## src/rtl/debouncer_botoes_if.sv

```systemverilog
// Button bus between the raw board keys and the watch FSM.
interface debouncer_botoes_if #(
  parameter int unsigned N_BTN = 3
);
  logic [N_BTN-1:0] btn_raw;
  logic [N_BTN-1:0] btn_level;
  logic [N_BTN-1:0] btn_press;
  logic [N_BTN-1:0] btn_release;
  logic [N_BTN-1:0] btn_repeat;

  // Key side: drives the raw keys, consumes the conditioned events.
  modport master (
    output btn_raw,
    input  btn_level,
    input  btn_press,
    input  btn_release,
    input  btn_repeat
  );

  // Conditioner side.
  modport slave (
    input  btn_raw,
    output btn_level,
    output btn_press,
    output btn_release,
    output btn_repeat
  );
endinterface

```

## src/rtl/debouncer_botoes.sv

```systemverilog
// Push-button conditioner: synchronise, debounce, edge pulses and auto-repeat, one
// identical channel per key.
module debouncer_botoes #(
  parameter int unsigned N_BTN           = 3,
  parameter bit          ACTIVE_LOW      = 1'b1,
  parameter int unsigned DEBOUNCE_CYCLES = 1000000,
  parameter int unsigned REPEAT_DELAY    = 25000000,
  parameter int unsigned REPEAT_RATE     = 5000000
) (
  input logic               clk,
  input logic               reset,
  debouncer_botoes_if.slave bus
);

  localparam int unsigned DbW    = $clog2(DEBOUNCE_CYCLES);
  localparam int unsigned RptMax = (REPEAT_DELAY > REPEAT_RATE) ? REPEAT_DELAY : REPEAT_RATE;
  localparam int unsigned RptW   = $clog2(RptMax + 1);

  localparam logic [DbW-1:0]  DbLast    = DbW'(DEBOUNCE_CYCLES - 1);
  localparam logic [RptW-1:0] DelayLoad = RptW'(REPEAT_DELAY - 1);
  localparam logic [RptW-1:0] RateLoad  = RptW'(REPEAT_RATE - 1);

  typedef enum logic [1:0] {StIdle, StDelay, StRpt} rpt_state_e;

  logic [N_BTN-1:0] level_vec, press_vec, release_vec, repeat_vec;

  for (genvar i = 0; i < N_BTN; i++) begin : g_chan
    logic            sync1_q, sync2_q;
    logic [DbW-1:0]  db_cnt_q, db_cnt_d;
    logic            level_q, level_d, level_prev_q;
    logic            press_q, release_q, repeat_q;
    logic [RptW-1:0] rpt_cnt_q;
    rpt_state_e      state_q;
    logic            rise;

    // Two-flop synchroniser, normalised so 1 = pressed.
    always_ff @(posedge clk or negedge reset) begin
      if (!reset) begin
        sync1_q <= 1'b0;
        sync2_q <= 1'b0;
      end else begin
        sync1_q <= bus.btn_raw[i] ^ ACTIVE_LOW;
        sync2_q <= sync1_q;
      end
    end

    // Accept a level change only after DEBOUNCE_CYCLES consecutive differing samples.
    always_comb begin
      level_d  = level_q;
      db_cnt_d = '0;
      if (sync2_q != level_q) begin
        if (db_cnt_q == DbLast) begin
          level_d = ~level_q;
        end else begin
          db_cnt_d = db_cnt_q + DbW'(1);
        end
      end
    end

    // Debounced level plus registered press/release edge pulses.
    always_ff @(posedge clk or negedge reset) begin
      if (!reset) begin
        db_cnt_q     <= '0;
        level_q      <= 1'b0;
        level_prev_q <= 1'b0;
        press_q      <= 1'b0;
        release_q    <= 1'b0;
      end else begin
        db_cnt_q     <= db_cnt_d;
        level_q      <= level_d;
        level_prev_q <= level_q;
        press_q      <= level_q & ~level_prev_q;
        release_q    <= ~level_q & level_prev_q;
      end
    end

    // Same condition that loads press_q, so the first repeat lands with the press pulse.
    assign rise = level_q & ~level_prev_q;

    // Auto-repeat FSM; checking level_d lets a release win over a coincident expiry.
    always_ff @(posedge clk or negedge reset) begin
      if (!reset) begin
        state_q   <= StIdle;
        rpt_cnt_q <= '0;
        repeat_q  <= 1'b0;
      end else begin
        repeat_q <= 1'b0;
        unique case (state_q)
          StIdle: begin
            if (rise) begin
              repeat_q  <= 1'b1;
              rpt_cnt_q <= DelayLoad;
              state_q   <= StDelay;
            end
          end
          StDelay, StRpt: begin
            if (!level_d) begin
              rpt_cnt_q <= '0;
              state_q   <= StIdle;
            end else if (rpt_cnt_q == '0) begin
              repeat_q  <= 1'b1;
              rpt_cnt_q <= RateLoad;
              state_q   <= StRpt;
            end else begin
              rpt_cnt_q <= rpt_cnt_q - RptW'(1);
            end
          end
          default: begin
            rpt_cnt_q <= '0;
            state_q   <= StIdle;
          end
        endcase
      end
    end

    assign level_vec[i]   = level_q;
    assign press_vec[i]   = press_q;
    assign release_vec[i] = release_q;
    assign repeat_vec[i]  = repeat_q;
  end

  assign bus.btn_level   = level_vec;
  assign bus.btn_press   = press_vec;
  assign bus.btn_release = release_vec;
  assign bus.btn_repeat  = repeat_vec;

endmodule
```

## src/flat_wrapper.sv

```systemverilog
// flat-port wrapper written by rule: the top's interface ports become plain ports
module debouncer_botoes_flat 
#(
  parameter int unsigned N_BTN           = 3,
  parameter bit          ACTIVE_LOW      = 1'b1,
  parameter int unsigned DEBOUNCE_CYCLES = 1000000,
  parameter int unsigned REPEAT_DELAY    = 25000000,
  parameter int unsigned REPEAT_RATE     = 5000000
)
  (clk, reset, bus_btn_raw, bus_btn_level, bus_btn_press, bus_btn_release, bus_btn_repeat);
  debouncer_botoes_if #(.N_BTN(N_BTN)) bus_i ();
  input logic clk;
  input logic reset;
  input wire logic [$bits(bus_i.btn_raw)-1:0] bus_btn_raw;
  output wire logic [$bits(bus_i.btn_level)-1:0] bus_btn_level;
  output wire logic [$bits(bus_i.btn_press)-1:0] bus_btn_press;
  output wire logic [$bits(bus_i.btn_release)-1:0] bus_btn_release;
  output wire logic [$bits(bus_i.btn_repeat)-1:0] bus_btn_repeat;
  assign bus_i.btn_raw = bus_btn_raw;
  assign bus_btn_level = bus_i.btn_level;
  assign bus_btn_press = bus_i.btn_press;
  assign bus_btn_release = bus_i.btn_release;
  assign bus_btn_repeat = bus_i.btn_repeat;
  debouncer_botoes #(.N_BTN(N_BTN), .ACTIVE_LOW(ACTIVE_LOW), .DEBOUNCE_CYCLES(DEBOUNCE_CYCLES), .REPEAT_DELAY(REPEAT_DELAY), .REPEAT_RATE(REPEAT_RATE)) u_core (.clk(clk), .reset(reset), .bus(bus_i));
endmodule
```

## config.mk

```make
export PLATFORM = ihp-sg13g2
export DESIGN_NAME = debouncer_botoes_flat
export DESIGN_NICKNAME = d
export VERILOG_FILES = /design/src/rtl/debouncer_botoes_if.sv /design/src/rtl/debouncer_botoes.sv /design/src/flat_wrapper.sv
export SDC_FILE = /design/constraint.sdc
export NUM_CORES = 1
export LEC_CHECK = 0
export BUFFER_PORTS_ARGS = -buffer_cell sg13g2_buf_4
export CORE_ASPECT_RATIO = 0.6
export CORE_UTILIZATION = 42
export CTS_CLUSTER_SIZE = 7
export DETAILED_ROUTE_END_ITERATION = 8
export RECOVER_POWER = 100
export SYNTH_ARGS = -nofsm -noshare
export SYNTH_HDL_FRONTEND = slang
export SYNTH_SLANG_ARGS = --single-unit
export TNS_END_PERCENT = 100
```

## constraint.sdc

```tcl
create_clock -name clk -period 4.25 [get_ports clk]
set_input_delay 0.85 -clock clk [delete_from_list [all_inputs] [get_ports clk]]
set_output_delay 0.85 -clock clk [all_outputs]
set_load 0.01 [all_outputs]
```

==> out/metrics.cfg <==
[floorplanning]
initial_core_util_pct = 43.13
fp.dieW_um = 280.6
fp.coreArea_um2 = 35230
num_rows = 38
nWellTaps = 0
die_area_um2 = 51160
ios = 17
dieHeight_um = 182.3

[synthesis]
ys_seq_area_share_pct = 52.23
synth.distinct_cells = 34
synth_area_um2 = 15200
synth_comb_area_leader = simple AND/OR/NAND/NOR gates
yosysWarnings = 1
syn_nets = 897
synth_mux_area_share_pct = 1.911
syn_inst = 892
synth.avg_cell_area_um2 = 17.04
synth_compound_area_share_pct = 9.418
synth_simple_gate_area_share_pct = 23.63
ys_seq_elements = 162
synthFlopType = dfrbpq_1
synth-xor-area-share_pct = 6.496

[setup_path]
critPathLaunchType = register
critical_path.top_delay_family = simple AND/OR/NAND/NOR gates
critPathKind = reg -> reg
critical_path.slowest_cell = nor4_1
cpPeakStageDelay_ns = 0.45
arrival_ns = 2.70
critPathRequiredTime_ns = 4.48
crit_buf_inv = 0
crit_path_max_fanout = 8
endpoint_kind = register
crit_chain = nor4_1 -> nand4_1 -> nor3_1 -> nand3b_1 -> nand2_1 -> a221oi_1

[timing]
fmax_mhz = 405.5
drv_fanout = 1
slew_headroom_pct = 78.83
maxSlewViolCount = 0
fin_crit_sh_pct = 58.03
finalSetupViolCount = 0
worst_slew_pin_slew_ns = 0.5309
rsz0062_at_grt = no
timing.final.ws_setup_ns = 1.784
hold_violations = 0
skew_ns = 0.007914
setup_tns_ns = 0
period_needed_ns = 2.466

[cells_and_area]
antenna-diode-count = 0
fill_cells = 2052
syn_to_final_growth_pct = 8.585
drive_gt1_share_pct = 5.957
num-nets-final = 945

[clock_network]
htree_levels = 5
clock_latency_ns = 0.37
cts_setup_buffers = 0
cts_resized = 0
ctsHoldBuffers = 0
cts_buffers = 49
cts_tree = done
path_clk_slew_ns = 0.03
clockRootBuffer = buf_8
cts.sinks = 162
clk_path_buf_depth = 3

[global_route]
antenna_found_initial = 0
grt_pass1_wl_um = 39420
grt_usage_pct = 6.315
grt_pass1_vias = 6590
overflow = 0
grt_max_degree = 17

[power]
power.density_nw_per_um2 = 226.4
vdd_drop_max_mv = 2.564
leakage_nw = 1265

[status]
violations = fanout limit
outcome = finished with violations

[route]
wl_metal2_um = 10260
routedWlPerCell_um = 25.18
route.metal4.wl_um = 174
via_per_inst = 6.513
vias = 6122
drc = 0
totalWireLength_um = 23670
drt-initial-drc-count = 240
ant_nets = 0
firstDrtPassIters = 4
wl_metal3_um = 13230

[place]
detailedPlace.worstSlack_ns = 2.174
port-buffer-count = 16
gp_congestion = 0.4438
place_hpwl_um = 17250

[hold_path]
min_path_type = reg -> reg

[run]
cap_viol_max_count = 0

per-layer routing:
metal   GRT usage, %  part of all wire (%)  up-vias
Metal5             0                 0.021        -
Metal4       0.02512                  0.74        2
Metal3         13.12                    56       45
Metal2         11.88                    43     2826
Metal1             -                     -     3249
sequential cells by signal, indices dropped and copies added (netlist names):
| name | flops |
|---|---|
| u_core.g_chan.release_q | 3 |
| u_core.g_chan.press_q | 3 |
| u_core.g_chan.level_q | 3 |
| u_core.g_chan.state_q | 6 |
| u_core.g_chan.db_cnt_q | 60 |
| u_core.g_chan.repeat_q | 3 |
| u_core.g_chan.level_prev_q | 3 |
| u_core.g_chan.rpt_cnt_q | 75 |
| u_core.g_chan.sync2_q | 3 |
| u_core.g_chan.sync1_q | 3 |
layout by cell type (no fill, tap or decap), types with 11 or more instances in the layout:
cell type,instances
and2_1,24
xnor2_1,32
nor2_1,99
buf_1,59
a22oi_1,15
xor2_1,36
and4_1,11
mux2_1,16
nand3_1,48
dfrbpq_1,162
nand2b_1,15
inv_1,39
nor4_1,21
buf_8,33
dlygate4sd2_1,12
a21oi_1,26
nand4_1,21
nor2b_1,17
or2_1,15
a21o_1,22
nor3_1,25
o21ai_1,75
nand2_1,69
buf_16,16
final cells by class:
class	count	area, um2	share of cell area, %
inverter	37	201.4	1.221
multi-input combinational	619	6245	37.85
timing repair buffer	71	602.4	3.651
sequential	162	7936	48.10
clock inverter	2	10.89	0.06598
clock buffer	49	1504	9.116
cell usage after synthesis (16+ instances only):
master      n  area share (%)
o21ai_1    75             4.5
nand3_1    48             2.9
dfrbpq_1  162              52
mux2_1     16             1.9
inv_1      37             1.3
buf_1      44             2.1
xor2_1     36             3.4
nor2b_1    17             1.0
nor4_1     18             1.3
nor3_1     23             1.4
a21oi_1    26             1.6
nand4_1    21             1.5
nor2_1     99             4.7
and2_1     24             1.4
xnor2_1    32             3.1
nand2_1    67             3.2
a21o_1     22             1.8
logic make-up after synthesis:
kind of cell,count (synthesis)
AO/OA/AOI/OAI,143
multiplexers,16
AND/OR/NAND/NOR,392
XOR/XNOR,68
flip-flops,162
buffers and inverters,111
path summary, 6_finish.rpt:
check / start / to / slack, ns / depth (start not counted)
hold / removal: u_core.g_chan[1].sync1_q$_DFF_PN0_ / u_core.g_chan[1].sync2_q$_DFF_PN0_ / 0.19 / 0
hold reg to reg: u_core.g_chan[1].sync1_q$_DFF_PN0_ / u_core.g_chan[1].sync2_q$_DFF_PN0_ / 0.19 / 0
setup reg to reg: u_core.g_chan[1].rpt_cnt_q[0]$_DFFE_PN0P_ / u_core.g_chan[1].rpt_cnt_q[20]$_DFFE_PN0P_ / 1.78 / 6
setup / recovery: u_core.g_chan[1].rpt_cnt_q[0]$_DFFE_PN0P_ / u_core.g_chan[1].rpt_cnt_q[20]$_DFFE_PN0P_ / 1.78 / 6
min in group asynchronous: reset / u_core.g_chan[1].db_cnt_q[12]$_DFF_PN0_ / 0.99 / 2
max in group asynchronous: reset / u_core.g_chan[2].db_cnt_q[12]$_DFF_PN0_ / 2.52 / 5
report_power, final:
group / internal, mW / switching, mW / total [mW]
sequential: 2.07 / 0.00585 / 2.08
clock: 1.12 / 0.501 / 1.62
combinational: 0.00987 / 0.0284 / 0.0384
total: 3.20 / 0.535 / 3.74
stage by stage:
step,utilization (%),std cells,power (mW),hold slack (ns),cell area (um2)
floorplan,-,892,2.108,0.1836,15200
global placement,42.77,889,2.136,0.1849,15070
detailed placement,42.77,889,2.136,0.1848,15070
CTS,47.07,940,3.758,0.1927,16580
global route,46.83,940,3.837,0.2021,16500
finish,46.83,940,3.735,0.1929,16500
Note: power is estimated with default switching activity, not from simulation.
